--- config.mk ---
export PLATFORM = ihp-sg13g2
export DESIGN_NAME = prbs_inject_scheduler
export DESIGN_NICKNAME = d
export VERILOG_FILES = /design/src/rtl/prbs_inj_pkg.sv /design/src/rtl/inj_interval_timer.sv /design/src/rtl/prbs_inject_scheduler.sv
export SDC_FILE = /design/constraint.sdc
export NUM_CORES = 1
export LEC_CHECK = 0
export BUFFER_PORTS_ARGS = -buffer_cell sg13g2_buf_1
export CAP_MARGIN = 20
export CELL_PAD_IN_SITES_DETAIL_PLACEMENT = 0
export CELL_PAD_IN_SITES_GLOBAL_PLACEMENT = 2
export CORE_MARGIN = 25
export CORE_UTILIZATION = 32
export CTS_CLUSTER_DIAMETER = 60
export DETAILED_ROUTE_END_ITERATION = 7
export PLACE_DENSITY_LB_ADDON = 0.1
export SETUP_SLACK_MARGIN = 0.4
export SLEW_MARGIN = 20
export SYNTH_ARGS = -nofsm -noshare
export SYNTH_HDL_FRONTEND = slang
export SYNTH_SLANG_ARGS = --single-unit
--- constraint.sdc ---
create_clock -name clk -period 1.8 [get_ports clk]
set_input_delay 0.09 -clock clk [delete_from_list [all_inputs] [get_ports clk]]
set_output_delay 0.09 -clock clk [all_outputs]
set_load 0.02 [all_outputs]
--- src/rtl/prbs_inj_pkg.sv ---
// Shared types and default widths for the PRBS31 error-injection scheduler.
// Holds the sequencer state encoding and the one-hot mask decode helper.
package prbs_inj_pkg;

    localparam int INT_W_DEF  = 30;
    localparam int BLEN_W_DEF = 8;
    localparam int NB_W_DEF   = 16;
    localparam int CNT_W_DEF  = 12;
    localparam int PRBS_W     = 32;

    typedef enum logic [1:0] {
        IDLE,
        WAIT,
        INJECT,
        DONE
    } state_t;

    function automatic logic [PRBS_W-1:0] bit_onehot(input logic [4:0] sel);
        logic [PRBS_W-1:0] m;
        m      = '0;
        m[sel] = 1'b1;
        return m;
    endfunction

endpackage

--- src/rtl/inj_interval_timer.sv ---
// Load/enable up-counter raising tc in the cycle it reaches 'last', then wrapping to zero.
// Latency: tc is combinational on the registered count; no backpressure.
module inj_interval_timer #(
    parameter int W = 8
) (
    input  logic         clk,
    input  logic         rst,
    input  logic         load,
    input  logic         en,
    input  logic [W-1:0] last,
    output logic         tc
);

    logic [W-1:0] cnt_q;
    logic [W-1:0] cnt_d;

    assign tc = en && (cnt_q == last);

    always_comb begin
        cnt_d = cnt_q;
        if (load) begin
            cnt_d = '0;
        end else if (en) begin
            cnt_d = tc ? '0 : cnt_q + W'(1);
        end
    end

    always_ff @(posedge clk) begin
        if (rst) begin
            cnt_q <= '0;
        end else begin
            cnt_q <= cnt_d;
        end
    end

endmodule

--- src/rtl/prbs_inject_scheduler.sv ---
// Schedules single/burst bit-flip injection into the PRBS31 generator; outputs lag the FSM by one register.
// Latency: start at edge T -> busy from T+1, first pulse at T+1+interval; no backpressure, abort wins.
module prbs_inject_scheduler
    import prbs_inj_pkg::*;
#(
    parameter int INT_W  = INT_W_DEF,
    parameter int BLEN_W = BLEN_W_DEF,
    parameter int NB_W   = NB_W_DEF,
    parameter int CNT_W  = CNT_W_DEF
) (
    input  logic              clk,
    input  logic              rst,
    input  logic              start,
    input  logic              abort,
    input  logic [INT_W-1:0]  cfg_interval,
    input  logic [BLEN_W-1:0] cfg_burst_len,
    input  logic [NB_W-1:0]   cfg_num_bursts,
    input  logic [4:0]        cfg_bit_sel,
    input  logic              cfg_continuous,
    output logic [31:0]       inject_mask,
    output logic              inject_pulse,
    output logic [CNT_W-1:0]  inj_count,
    output logic              busy,
    output logic              done
);

    state_t              state_q, state_d;
    logic [INT_W-1:0]    interval_m1_q, interval_m1_d;
    logic [BLEN_W-1:0]   blen_m1_q, blen_m1_d;
    logic [NB_W-1:0]     num_bursts_q, num_bursts_d;
    logic [NB_W-1:0]     burst_cnt_q, burst_cnt_d;
    logic [4:0]          bit_sel_q, bit_sel_d;
    logic                continuous_q, continuous_d;
    logic [PRBS_W-1:0]   mask_q, mask_d;
    logic                pulse_q, pulse_d;
    logic                busy_q, busy_d;
    logic                done_q, done_d;
    logic [CNT_W-1:0]    inj_count_q, inj_count_d;

    logic                start_ok;
    logic                injecting;
    logic [NB_W-1:0]     burst_cnt_inc;
    logic                wait_tc;
    logic                burst_tc;

    // Timers are held at zero outside their state so each WAIT/INJECT phase starts from a clean count.
    inj_interval_timer #(.W(INT_W)) u_wait_tmr (
        .clk  (clk),
        .rst  (rst),
        .load (state_q != WAIT),
        .en   (state_q == WAIT),
        .last (interval_m1_q),
        .tc   (wait_tc)
    );

    inj_interval_timer #(.W(BLEN_W)) u_burst_tmr (
        .clk  (clk),
        .rst  (rst),
        .load (state_q != INJECT),
        .en   (state_q == INJECT),
        .last (blen_m1_q),
        .tc   (burst_tc)
    );

    always_comb begin
        start_ok      = (state_q == IDLE) && start && !abort;
        injecting     = (state_q == INJECT) && !abort;
        burst_cnt_inc = burst_cnt_q + NB_W'(1);

        state_d       = state_q;
        interval_m1_d = interval_m1_q;
        blen_m1_d     = blen_m1_q;
        num_bursts_d  = num_bursts_q;
        bit_sel_d     = bit_sel_q;
        continuous_d  = continuous_q;
        burst_cnt_d   = burst_cnt_q;

        case (state_q)
            IDLE: begin
                if (start_ok) begin
                    // Zero interval/length behave as one cycle.
                    interval_m1_d = (cfg_interval == '0) ? '0 : cfg_interval - INT_W'(1);
                    blen_m1_d     = (cfg_burst_len == '0) ? '0 : cfg_burst_len - BLEN_W'(1);
                    num_bursts_d  = cfg_num_bursts;
                    bit_sel_d     = cfg_bit_sel;
                    continuous_d  = cfg_continuous;
                    burst_cnt_d   = '0;
                    state_d       = (!cfg_continuous && cfg_num_bursts == '0) ? DONE : WAIT;
                end
            end
            WAIT: begin
                if (wait_tc) begin
                    state_d = INJECT;
                end
            end
            INJECT: begin
                if (burst_tc) begin
                    burst_cnt_d = burst_cnt_inc;
                    if (continuous_q) begin
                        state_d = WAIT;
                    end else if (burst_cnt_inc == num_bursts_q) begin
                        state_d = DONE;
                    end else begin
                        state_d = WAIT;
                    end
                end
            end
            DONE: begin
                state_d = IDLE;
            end
            default: begin
                state_d = IDLE;
            end
        endcase

        if (abort) begin
            state_d = IDLE;
        end

        mask_d      = injecting ? bit_onehot(bit_sel_q) : '0;
        pulse_d     = injecting;
        busy_d      = ((state_q == WAIT) || (state_q == INJECT)) && !abort;
        done_d      = (state_q == DONE) && !abort;
        inj_count_d = start_ok  ? '0 :
                      injecting ? inj_count_q + CNT_W'(1) : inj_count_q;
    end

    always_ff @(posedge clk) begin
        if (rst) begin
            state_q       <= IDLE;
            interval_m1_q <= '0;
            blen_m1_q     <= '0;
            num_bursts_q  <= '0;
            bit_sel_q     <= '0;
            continuous_q  <= 1'b0;
            burst_cnt_q   <= '0;
            mask_q        <= '0;
            pulse_q       <= 1'b0;
            busy_q        <= 1'b0;
            done_q        <= 1'b0;
            inj_count_q   <= '0;
        end else begin
            state_q       <= state_d;
            interval_m1_q <= interval_m1_d;
            blen_m1_q     <= blen_m1_d;
            num_bursts_q  <= num_bursts_d;
            bit_sel_q     <= bit_sel_d;
            continuous_q  <= continuous_d;
            burst_cnt_q   <= burst_cnt_d;
            mask_q        <= mask_d;
            pulse_q       <= pulse_d;
            busy_q        <= busy_d;
            done_q        <= done_d;
            inj_count_q   <= inj_count_d;
        end
    end

    assign inject_mask  = mask_q;
    assign inject_pulse = pulse_q;
    assign inj_count    = inj_count_q;
    assign busy         = busy_q;
    assign done         = done_q;

endmodule

==> run metrics, run 1 <==
layout cell share with drive strength beyond 1=a little under an eighth; die height=about 270 um; post-DR vias/cell=about 5.1; Core Area=about 47000 um^2; DR vias=between 6000 and 7000; WP buf/inv=1; DP Worst Slack=-0.00453 ns; drt drc=0; Final Power=approximately 0.0094 W; sequential share of the synthesized area=around half; leakage power total=roughly 1800 nW; DP Area=about 17000 um^2; # fillers=2914; Yosys top cell area share=around 52%; Overall Global Routing Usage=under 10%; GRT overflow=0; DRT Pass-1 Iters=4; Layout area overhead=33.6%; Port Buf Inserts=110; Reg area=8020 um^2; cell repeated most along the worst path=nand4_1; number of global-route vias before repair=7550; Critical Path AT=1.79 ns; initial antenna violation count=0; max incr delay on CP=0.22 ns; Peak VDD IR=about 27 mV; antenna-violating nets left=0; largest net degree at the start of global routing=17; Die X=between 200 and 300 um; critical path class=reg -> reg; Syn. warnings=1; Iter 0 DRT Violations=294; max-slew violations=0; FP Rows=57; HPWL Detailed=approximately 24 mm; power per cell area=around 460 nW/um^2; ant diodes=0; area occupied by multi-input gates=6880 um^2; number of sinks on the clock net=163; first-pass GRT wire length=49.4 mm; Worst Path Max Fanout=6; status=complete, but fails checks; commonest cells in the netlist=163 x dfrbpq_1, 123 x nor2_1, 117 x nand2_1, 77 x xor2_1, 60 x o21ai_1; root buf cell=buf_8; wirelength, routed=32.0 mm; CTS H-tree depth=5; drt wl/cell=23.8 um; max-cap viol count=0; I/O pin cnt=111; Distinct cells, synth=35; Worst EP required=2.03 ns; clock buffer depth=3; Mapped Cells=a little over 900; clock slew at reported path FFs=0.03 ns; Mapped Area=about 15000 um^2; Initial Util=32.7%; GPL Wtd Cong=0.530; fin area=20700 um^2; DIE AREA=72900 um^2; CP top delay family=simple AND/OR/NAND/NOR gates; Hold Fails Final Rpt=0; CP Capture Type=register; post-synthesis register bit count=163; max-fanout violation count=1; skew final=0.00536 ns; total CTS buffers=~50; min Tclk post-route=around 1.6 ns; slew margin rel.=84.2%; Post-synth top flop=dfrbpq_1; Startpoint Class=register; n_taps=0; Final Setup Violations=0; unrepaired setup endpoints after global routing=yes; critical path cell sequence=nand4_1, nor3_2, buf_2, mux2_1, a22oi_1, nor4_2, nand4_1, a221oi_1; fin worst setup slack=0.237 ns; Fmax=between 600 and 700 MHz; most frequent cell after synthesis=dfrbpq_1; Slew @ Worst Pin=0.397 ns; # nets final=1409; violated checks=max-fanout violations; post-synthesis area per instance=16.9 um^2; top cells by area, synth=dfrbpq_1 52%, xor2_1 7.2%, nor2_1 5.8%; Min-Delay Path Class=in -> reg; Slowest cell on crit path=dfrbpq_2; fin crit share=86.8%; Clk Latency, worst-skew pair=0.37 ns; post-synth top area cell=dfrbpq_1; CTS tree=done
cell type report:
class                   count  area share (%)
multi-input cells         666            33.3
inverters                  16           0.421
flip-flops and latches    163            38.8
tie cells                 163            5.72
repair buffers            286            14.4
clock buffers              49            7.27
clock inverters             3          0.0790
worst min-delay path: stages:
cell	delay, ns
buf_1	0.07
nor3_1	0.06
nor2b_1	0.07
o21ai_1	0.06
per-layer routing:
layer | track usage (%) | vias to the layer above | wire [um]
Metal5 | 0 | - | 0
Metal3 | 9.69 | 39 | 14300
Metal2 | 14.0 | 2959 | 17400
Metal1 | - | 3880 | -
Metal4 | 0.106 | 0 | 306
flip-flops by register name (all words and copies together) (netlist names):
signal and cells:
bit_sel_q 5, continuous_q 1, inj_count 12, inject_mask 32, inject_pulse 1, busy 1, state_q 2, done 1
burst_cnt_q 16, u_wait_tmr.cnt_q 30, num_bursts_q 16, blen_m1_q 8, u_burst_tmr.cnt_q 8, interval_m1_q 30
worst paths after layout:
kind	depth (start not counted)	start	endpoint	slack, ns
worst max-delay path	8	burst_cnt_q[2]$_SDFFE_PP0P_	state_q[1]$_SDFFE_PP0P_	0.24
worst max register to register	8	burst_cnt_q[2]$_SDFFE_PP0P_	state_q[1]$_SDFFE_PP0P_	0.24
worst min-delay path	4	cfg_interval[5]	interval_m1_q[5]$_SDFFE_PP0P_	0.03
worst min register to register	2	interval_m1_q[1]$_SDFFE_PP0P_	interval_m1_q[1]$_SDFFE_PP0P_	0.29
report_power, final:
group / switching, W / internal [W]
Combinational: 0.000272 / 0.000246
Sequential: 0.0000386 / 0.00500
Clock: 0.00123 / 0.00264
stage by stage:
stage	instances	utilization (%)	hold WS, ns	TNS, ns
6_report	1346	43.8	0.0275	0
5_1_grt	1346	43.8	0.0280	0
4_1_cts	1332	42.7	0.00204	0
3_5_place_dp	1191	36.6	0.283	-0.00453
3_3_place_gp	1191	36.6	0.281	0
2_1_floorplan	1076	-	0.171	0
what timing repair did:
item	4_1_cts	5_1_grt
endpoints found under the hold margin	58	0
pin swaps	22	45
setup buffers	27	14
endpoints found under the setup margin	49	89
resized for setup	27	66
hold buffers	62	0
layout by cell type, fill, tap and decap left out, drive strengths merged, types with 4 or more instances in the layout:
cell | netlist | final
nor3 | 32 | 32
tiehi | 1 | 163
buf | 68 | 273
and2 | 12 | 12
nand2 | 117 | 117
nand2b | 9 | 9
xnor2 | 47 | 47
dfrbpq | 163 | 163
nand3 | 27 | 27
and4 | 7 | 7
nor2 | 124 | 124
a21o | 4 | 4
nand4 | 23 | 23
a21oi | 44 | 44
nor2b | 23 | 23
nor4 | 22 | 22
xor2 | 77 | 77
or2 | 5 | 5
o21ai | 60 | 60
nand3b | 5 | 5
a22oi | 10 | 10
dlygate4sd3 | 0 | 62
inv | 16 | 19
mux2 | 6 | 6
cell families after synthesis:
kind of cell	synth area share, %
and+or+nand+nor	23.2
buffers and inverters	5.44
muxes	0.703
xor gates and xnor gates	11.6
DFF	51.6
other	0.0469
AOI/OAI and AO/OA	7.41
No activity file was read; power rests on OpenSTA's default activity.
==> inputs of run 2 (changes only) <==
--- a/config.mk
+++ b/config.mk
@@ -14,6 +14,7 @@
 export CTS_CLUSTER_DIAMETER = 60
 export DETAILED_ROUTE_END_ITERATION = 7
 export PLACE_DENSITY_LB_ADDON = 0.1
+export REMOVE_ABC_BUFFERS = 1
 export SETUP_SLACK_MARGIN = 0.4
 export SLEW_MARGIN = 20
 export SYNTH_ARGS = -nofsm -noshare
==> run 2 against run 1 <==
  * The run still ends with max-fanout violations unresolved
  * Highest routed layer unchanged
  * Clock skew grew 0.0035 ns
  * Power is essentially flat
  * Largest cell class unchanged
  * Global-route usage is essentially flat
  * Sequential cell count is the same
==> run metrics, run 2 (synthesis results as in run 1) <==
fin crit share=79.9% (-6.9 points); HPWL Detailed=24.5 mm (+0.80%); layout cell share with drive strength beyond 1=11.7% (+0.075 points); root buf cell=buf_8; clock buffer depth=3 (unchanged); commonest non-fill, non-tap cell in the layout=buf_1; Critical Path AT=1.69 ns (-0.10 ns); critical path class=reg -> reg; die height=270 um (unchanged); post-DR vias/cell=5.13 (+0.38%); first-pass GRT wire length=49.4 mm (about the same); max-cap viol count=0 (unchanged); GRT overflow=0 (unchanged); max-slew violations=0 (unchanged); status=complete, but fails checks; antenna-violating nets left=0 (unchanged); utilization after layout=43.8% (+0.081 points); Overall Global Routing Usage=5.85% (+0.013 points); Startpoint Class=register; Clk Latency, worst-skew pair=0.37 ns (about the same); fin worst setup slack=0.361 ns (+0.124 ns); Initial Util=32.7% (unchanged); Worst setup startpoint=u_wait_tmr.cnt_q[1]$_SDFFE_PP0P_; hold path startpoint=cfg_interval[17]; critical path cell sequence=buf_1, nand4_1, or3_1, or4_1, nor3_2, buf_8, nand4_1, xor2_1, nor2_2; initial antenna violation count=0 (unchanged); clock slew at reported path FFs=0.03 ns (about the same); Worst Path Max Fanout=7 (+1); violated checks=max-fanout violations; number of global-route vias before repair=7450 (-1.3%); ant diodes=0 (unchanged); GPL Wtd Cong=0.526 (-0.66%); DIE AREA=72900 um^2 (unchanged); total CTS buffers=49 (unchanged); CTS tree=done; DRT Pass-1 Iters=4 (unchanged); Slew @ Worst Pin=0.318 ns (-0.0788 ns); Port Buf Inserts=110 (unchanged); Iter 0 DRT Violations=257 (-13%); DR vias=6991 (+1.6%); DP Worst Slack=0.108 ns (+0.112 ns); # nets final=1426 (+1.2%); power per cell area=455 nW/um^2 (-0.22%); I/O pin cnt=111 (unchanged); max incr delay on CP=0.21 ns (about the same); Final Setup Violations=0 (unchanged); most frequent cells in the layout=199 x buf_1, 163 x tiehi, 140 x dfrbpq_1; drt wl/cell=23.5 um (-1.2%); largest net degree at the start of global routing=17 (unchanged); unrepaired setup endpoints after global routing=yes; Slowest cell on crit path=or4_1; max FFs per register=32 (unchanged); Die X=270 um (unchanged); Core Area=47300 um^2 (unchanged); Layout area overhead=33.9%; Worst EP required=2.05 ns (+0.02 ns); Fmax=695 MHz (+8.6%); drt drc=0 (unchanged); Hold Fails Final Rpt=0 (unchanged); wirelength, routed=32.0 mm (unchanged); cell repeated most along the worst path=nand4_1; area occupied by multi-input gates=6840 um^2 (-0.53%); n_taps=0 (unchanged); leakage power total=1760 nW (about the same); CTS H-tree depth=5 (unchanged); max-fanout violation count=1 (unchanged); CP top delay family=simple AND/OR/NAND/NOR gates; Worst R2R Start=u_wait_tmr.cnt_q[1]$_SDFFE_PP0P_; skew final=0.00883 ns (+0.00347 ns); CP Capture Type=register; Peak VDD IR=14.7 mV (-45%); FP Rows=57 (unchanged); WP buf/inv=2 (+1); slew margin rel.=87.3% (+3.1 points); number of sinks on the clock net=163 (unchanged); Min-Delay Path Class=in -> reg; min Tclk post-route=1.44 ns (-0.124 ns); # fillers=2933 (+0.65%); Reg area=8030 um^2 (about the same)
==> run 2: cell count changes in the layout (fill, tap and decap cells not counted), moves of 3 or more <==
cell	previous run	this run
nor2_1	95	98
buf_1	193	199
buf_16	21	16
dlygate4sd3_1	62	67
buf_4	2	10
nor2_2	29	26
==> run 2: timing repair <==
action                                  in CTS  in global routing
setup buffers                               30                 26
endpoints found under the hold margin       56                  0
gates resized for setup                     42                 58
hold buffers                                67                  0
pin swaps                                   35                 47
endpoints found under the setup margin      69                 90
==> run 2: worst min-delay path: cells and delay by family <==
kind | cells | cell delay (ns)
AO/OA/AOI/OAI | 1 | 0.05
AND/OR/NAND/NOR | 2 | 0.14
buffers and inverters | 1 | 0.08
==> run 2: routing by layer <==
metal   part of all wire, %  wire, um  global-route usage (%)  up-vias
Metal4                 0.31        99                       0        0
Metal5                    0         0                       0        -
Metal3                   46     14800                    9.82       23
Metal1                    -         -                       -     3909
Metal2                   53     17100                    14.0     3059
==> run 2: layout make-up <==
| cell class | instances | area share, % |
|---|---|---|
| inverter | 16 | 0.420 |
| tie | 163 | 5.71 |
| timing repair buffer | 303 | 14.8 |
| multi-input combinational | 666 | 33.0 |
| clock inverter | 3 | 0.0788 |
| clock buffer | 49 | 7.26 |
| sequential | 163 | 38.7 |
==> run 2: path summary, 6_finish.rpt <==
kind | to | slack (ns) | cells after the start
setup / recovery | u_wait_tmr.cnt_q[29]$_SDFFE_PP0P_ | 0.36 | 9
hold / removal | interval_m1_q[18]$_SDFFE_PP0P_ | 0.04 | 4
setup reg to reg | u_wait_tmr.cnt_q[29]$_SDFFE_PP0P_ | 0.36 | 9
hold reg to reg | u_burst_tmr.cnt_q[0]$_SDFFE_PP0P_ | 0.29 | 1
==> run 2: power by group <==
group          switching (W)  internal, W
Combinational       0.000276     0.000259
Clock                0.00121      0.00264
Sequential         0.0000388      0.00501
Total                0.00152      0.00790
==> run 2: metrics by stage <==
stage	hold WS [ns]	TNS, ns	total power (W)	cells	area [um^2]
finish	0.0356	0	0.00943	1363	20700
global placement	0.277	0	0.00548	1188	17200
floorplan	0.143	-21.72	0.00530	1008	15900
global route	0.00882	0	0.00975	1363	20700
CTS	0.00109	0	0.00948	1337	20300
detailed placement	0.279	0	0.00548	1188	17200
==> inputs of run 3 (changes only) <==
--- a/config.mk
+++ b/config.mk
@@ -5,6 +5,7 @@
 export SDC_FILE = /design/constraint.sdc
 export NUM_CORES = 1
 export LEC_CHECK = 0
+export ABC_AREA = 1
 export BUFFER_PORTS_ARGS = -buffer_cell sg13g2_buf_1
 export CAP_MARGIN = 20
 export CELL_PAD_IN_SITES_DETAIL_PLACEMENT = 0
==> constraint.sdc (replaced) <==
create_clock -name clk -period 1.3 [get_ports clk]
set_input_delay 0.065 -clock clk [delete_from_list [all_inputs] [get_ports clk]]
set_output_delay 0.065 -clock clk [all_outputs]
set_load 0.02 [all_outputs]
==> run 3 against run 2 <==
  * The run ends with max-fanout violations, negative setup slack unresolved
  * First-iteration DRC count up 57%
  * Sequential share of layout area down 6.2 points
  * Synthesized area down 5.9%
  * Power up 42%
  * Clock skew down 0.0011 ns
  * Sequential power up 39%
  * Non-clock buffer count up 396
  * Utilization up 11 points
  * Synthesized cell count up 1.3%
  * Wire length up 16%
  * Clock-buffer cell count unchanged
==> run metrics, run 3 <==
FP Rows=56 (-1.8%); simple-gate share of the synthesized area=26.2% (+3.0 points); WP buf/inv=30 (+28); Syn. warnings=1 (unchanged); skew final=0.00778 ns (-0.00105 ns); max incr delay on CP=0.10 ns (-0.11 ns); min Tclk post-route=2.29 ns; commonest cells in the netlist=163 x dfrbpq_1, 150 x nand2_1, 124 x inv_1, 121 x nor2_1, 53 x nor3_1; fin area=24600 um^2 (+19%); Yosys top cell area share=54.8% (+3.2 points); antenna-violating nets left=0 (unchanged); Hold Path Sink=interval_m1_q[26]$_SDFFE_PP0P_; GRT overflow=0 (unchanged); top cells by area, synth=dfrbpq_1 55%, nand2_1 7.5%, nor2_1 6.0%; Slew @ Worst Pin=0.440 ns (+0.122 ns); Mapped Cells=926 (+1.3%); Min-Delay Path Class=in -> reg; Port Buf Inserts=110 (unchanged); power per cell area=542 nW/um^2 (+19%); Post-synth top flop=dfrbpq_1; Hold Fails Final Rpt=0 (unchanged); DRT Pass-1 Iters=4 (unchanged); Mapped Area=14600 um^2 (-5.9%); cell repeated most along the worst path=buf_1; Layout area overhead=69.0%; Metal4 wire len=1.09 mm (+1000%); Startpoint Class=input port; r2r endpoint=u_wait_tmr.cnt_q[28]$_SDFFE_PP0P_; Core Area=45000 um^2 (-4.8%); DR vias=8260 (+18%); clock share of power=40.3% (-0.5 points); Worst EP required=1.55 ns (-0.50 ns); n_taps=0 (unchanged); number of sinks on the clock net=163 (unchanged); post-synthesis area per instance=15.7 um^2 (-7.1%); fin worst setup slack=-0.988 ns (-1.35 ns); number of global-route vias before repair=8539 (+15%); wirelength, routed=37.3 mm (+16%); post-DR vias/cell=4.55 (-11%); HPWL Detailed=24.8 mm (+1.2%); Compound-Gate Fraction of Synth Area=5.74% (-1.7 points); Slowest cell on crit path=xnor2_1; Final Setup Violations=82 (+82); critical path class=in -> reg; xor and xnor area share after synthesis=6.97% (-4.7 points); Clk Latency, worst-skew pair=0.37 ns (about the same); worst-case reg-to-reg path depth=17 (+8); Initial Util=32.4% (-0.39 points); largest family of logic cells by synthesized area=simple AND/OR/NAND/NOR gates; die height=263 um (-2.4%); GPL Wtd Cong=0.523 (-0.53%); CP Capture Type=register; largest net degree at the start of global routing=17 (unchanged); root buf cell=buf_8; # nets final=1879 (+32%); area occupied by multi-input gates=6580 um^2 (-3.9%); I/O pin cnt=111 (unchanged); Metal3 WL=15.8 mm (+6.6%); DP Area=18600 um^2 (+7.8%); hold path startpoint=cfg_interval[26]; first-pass GRT wire length=54.8 mm (+11%); CP top delay family=buffers and inverters; most frequent cell after synthesis=dfrbpq_1; switching pwr=0.00225 W (+48%); worst hold stages=4 (unchanged); CTS H-tree depth=5 (unchanged); post-synthesis register bit count=163 (unchanged); Critical Path AT=2.54 ns (+0.85 ns); drt drc=0 (unchanged); status=complete, but fails checks; drt wl/cell=20.5 um (-13%); max-fanout violation count=1 (unchanged); fin crit share=176%; Int Power=0.0111 W (+40%); total CTS buffers=49 (unchanged); worst hold slack=0.0202 ns (-0.0154 ns); clock slew at reported path FFs=0.03 ns (about the same); DIE AREA=69400 um^2 (-4.8%); slew margin rel.=82.4% (-4.9 points); Fmax=between 400 and 500 MHz; Reg area=8010 um^2 (-0.27%); unrepaired setup endpoints after global routing=yes; DP Worst Slack=-1.02 ns (-1.13 ns); commonest non-fill, non-tap cell in the layout=buf_1; violated checks=max-fanout violations, negative setup slack; most frequent cells in the layout=533 x buf_1, 163 x tiehi, 152 x dfrbpq_1; ant diodes=0 (unchanged); Flop pwr share=52.5% (-1.0 points); sequential share of the synthesized area=54.8% (+3.2 points); Iter 0 DRT Violations=403 (+57%); proportion of synthesized area in mux cells=0% (-0.70 points); Overall Global Routing Usage=6.78% (+0.94 points); sw frac=16.9% (+0.69 points); initial antenna violation count=0 (unchanged); clock buffer depth=3 (unchanged); Distinct cells, synth=31 (-11%); layout cell share with drive strength beyond 1=23.4% (+12 points); # fillers=2659 (-9.3%); max-slew violations=0 (unchanged); max FFs per register=32 (unchanged); leakage power total=1410 nW (-20%); Peak VDD IR=19.1 mV (+30%); post-synth top area cell=dfrbpq_1; max-cap viol count=0 (unchanged); Comb pwr share=7.3% (+1.6 points); Final Power=0.0134 W (+42%); Worst Path Max Fanout=2 (-5); Die X=263 um (-2.4%); CTS tree=done; reg2reg setup slack=-0.90 ns (-1.26 ns); Metal2 WL=20.4 mm (+19%); Worst R2R Start=u_wait_tmr.cnt_q[2]$_SDFFE_PP0P_
[run 3: cell types whose count changed in the layout (fill, tap and decap cells not counted), moves of 21 or more]
cell     delta
nand2_2    +53
nor2_1     -42
xor2_1     -59
buf_2      +50
a21oi_1    -23
inv_1      +75
buf_8      +21
nor3_2     +47
buf_1     +334
inv_2      +31
nor2_2     +48
[run 3: worst max-delay path by stage]
stage	startpoint	end	slack, ns	cells past startpoint
final	cfg_interval[0]	interval_m1_q[3]$_SDFFE_PP0P_	-0.99	35
after global placement	cfg_interval[0]	interval_m1_q[13]$_SDFFE_PP0P_	-0.96	27
after detailed placement	cfg_interval[0]	interval_m1_q[9]$_SDFFE_PP0P_	-1.02	27
after global routing	u_wait_tmr.cnt_q[2]$_SDFFE_PP0P_	u_wait_tmr.cnt_q[28]$_SDFFE_PP0P_	-1.11	17
after CTS	u_wait_tmr.cnt_q[2]$_SDFFE_PP0P_	u_wait_tmr.cnt_q[28]$_SDFFE_PP0P_	-0.95	17
after floorplan	cfg_interval[0]	interval_m1_q[0]$_SDFFE_PP0P_	-1.44	24
[run 3: routing by layer]
layer	share of wire, %	vias to the layer above	global-route usage [%]
Metal1	-	4711	-
Metal2	55	3410	16.3
Metal3	42	139	11.1
Metal4	2.9	0	0.175
Metal5	0	-	0
[run 3: layout make-up]
class                      count  share of cell area, %
multi-input combinational    614                   26.7
timing repair buffer         699                   26.7
tie                          163                   4.80
inverter                     125                   3.09
clock buffer                  49                   6.11
sequential                   163                   32.5
clock inverter                 3                 0.0663
[run 3: kinds of logic (layout without fill, tap and decap cells)]
family,after synthesis,after routing
AO/OA/AOI/OAI,88,88
XOR/XNOR,70,70
buffers and inverters,148,876
flip-flops,163,163
other,1,163
AND/OR/NAND/NOR,456,456
[run 3: timing repair]
action                     in CTS  in global routing
setup endpoints to repair     161                165
hold endpoints to repair       50                  0
gates resized for setup       191                162
hold buffers                   50                  0
setup buffers                 165                104
pin swaps                      46                 73
[run 3: power by group through the flow]
stage	Combinational, W	Sequential (W)	Clock [W]
4_1_cts	0.000877	0.00700	0.00549
3_5_place_dp	0.000640	0.00706	0
5_1_grt	0.00108	0.00701	0.00575
2_1_floorplan	0.000319	0.00705	0
6_report	0.000970	0.00701	0.00538
3_3_place_gp	0.000640	0.00706	0
[run 3: stage by stage]
stage	std cells	TNS, ns	utilization (%)
global route	1816	-57.16	54.7
finish	1816	-42.48	54.7
detailed placement	1445	-50.80	41.3
global placement	1445	-49.02	41.3
floorplan	1065	-80.45	-
CTS	1712	-37.07	51.5
[run 3: worst reg2reg max path: cells and delay by family (launching register included)]
| kind | cells | stage delay [ns] |
|---|---|---|
| compound gates | 2 | 0.12 |
| flops | 1 | 0.21 |
| simple gates | 11 | 1.36 |
| buf+inv | 4 | 0.37 |
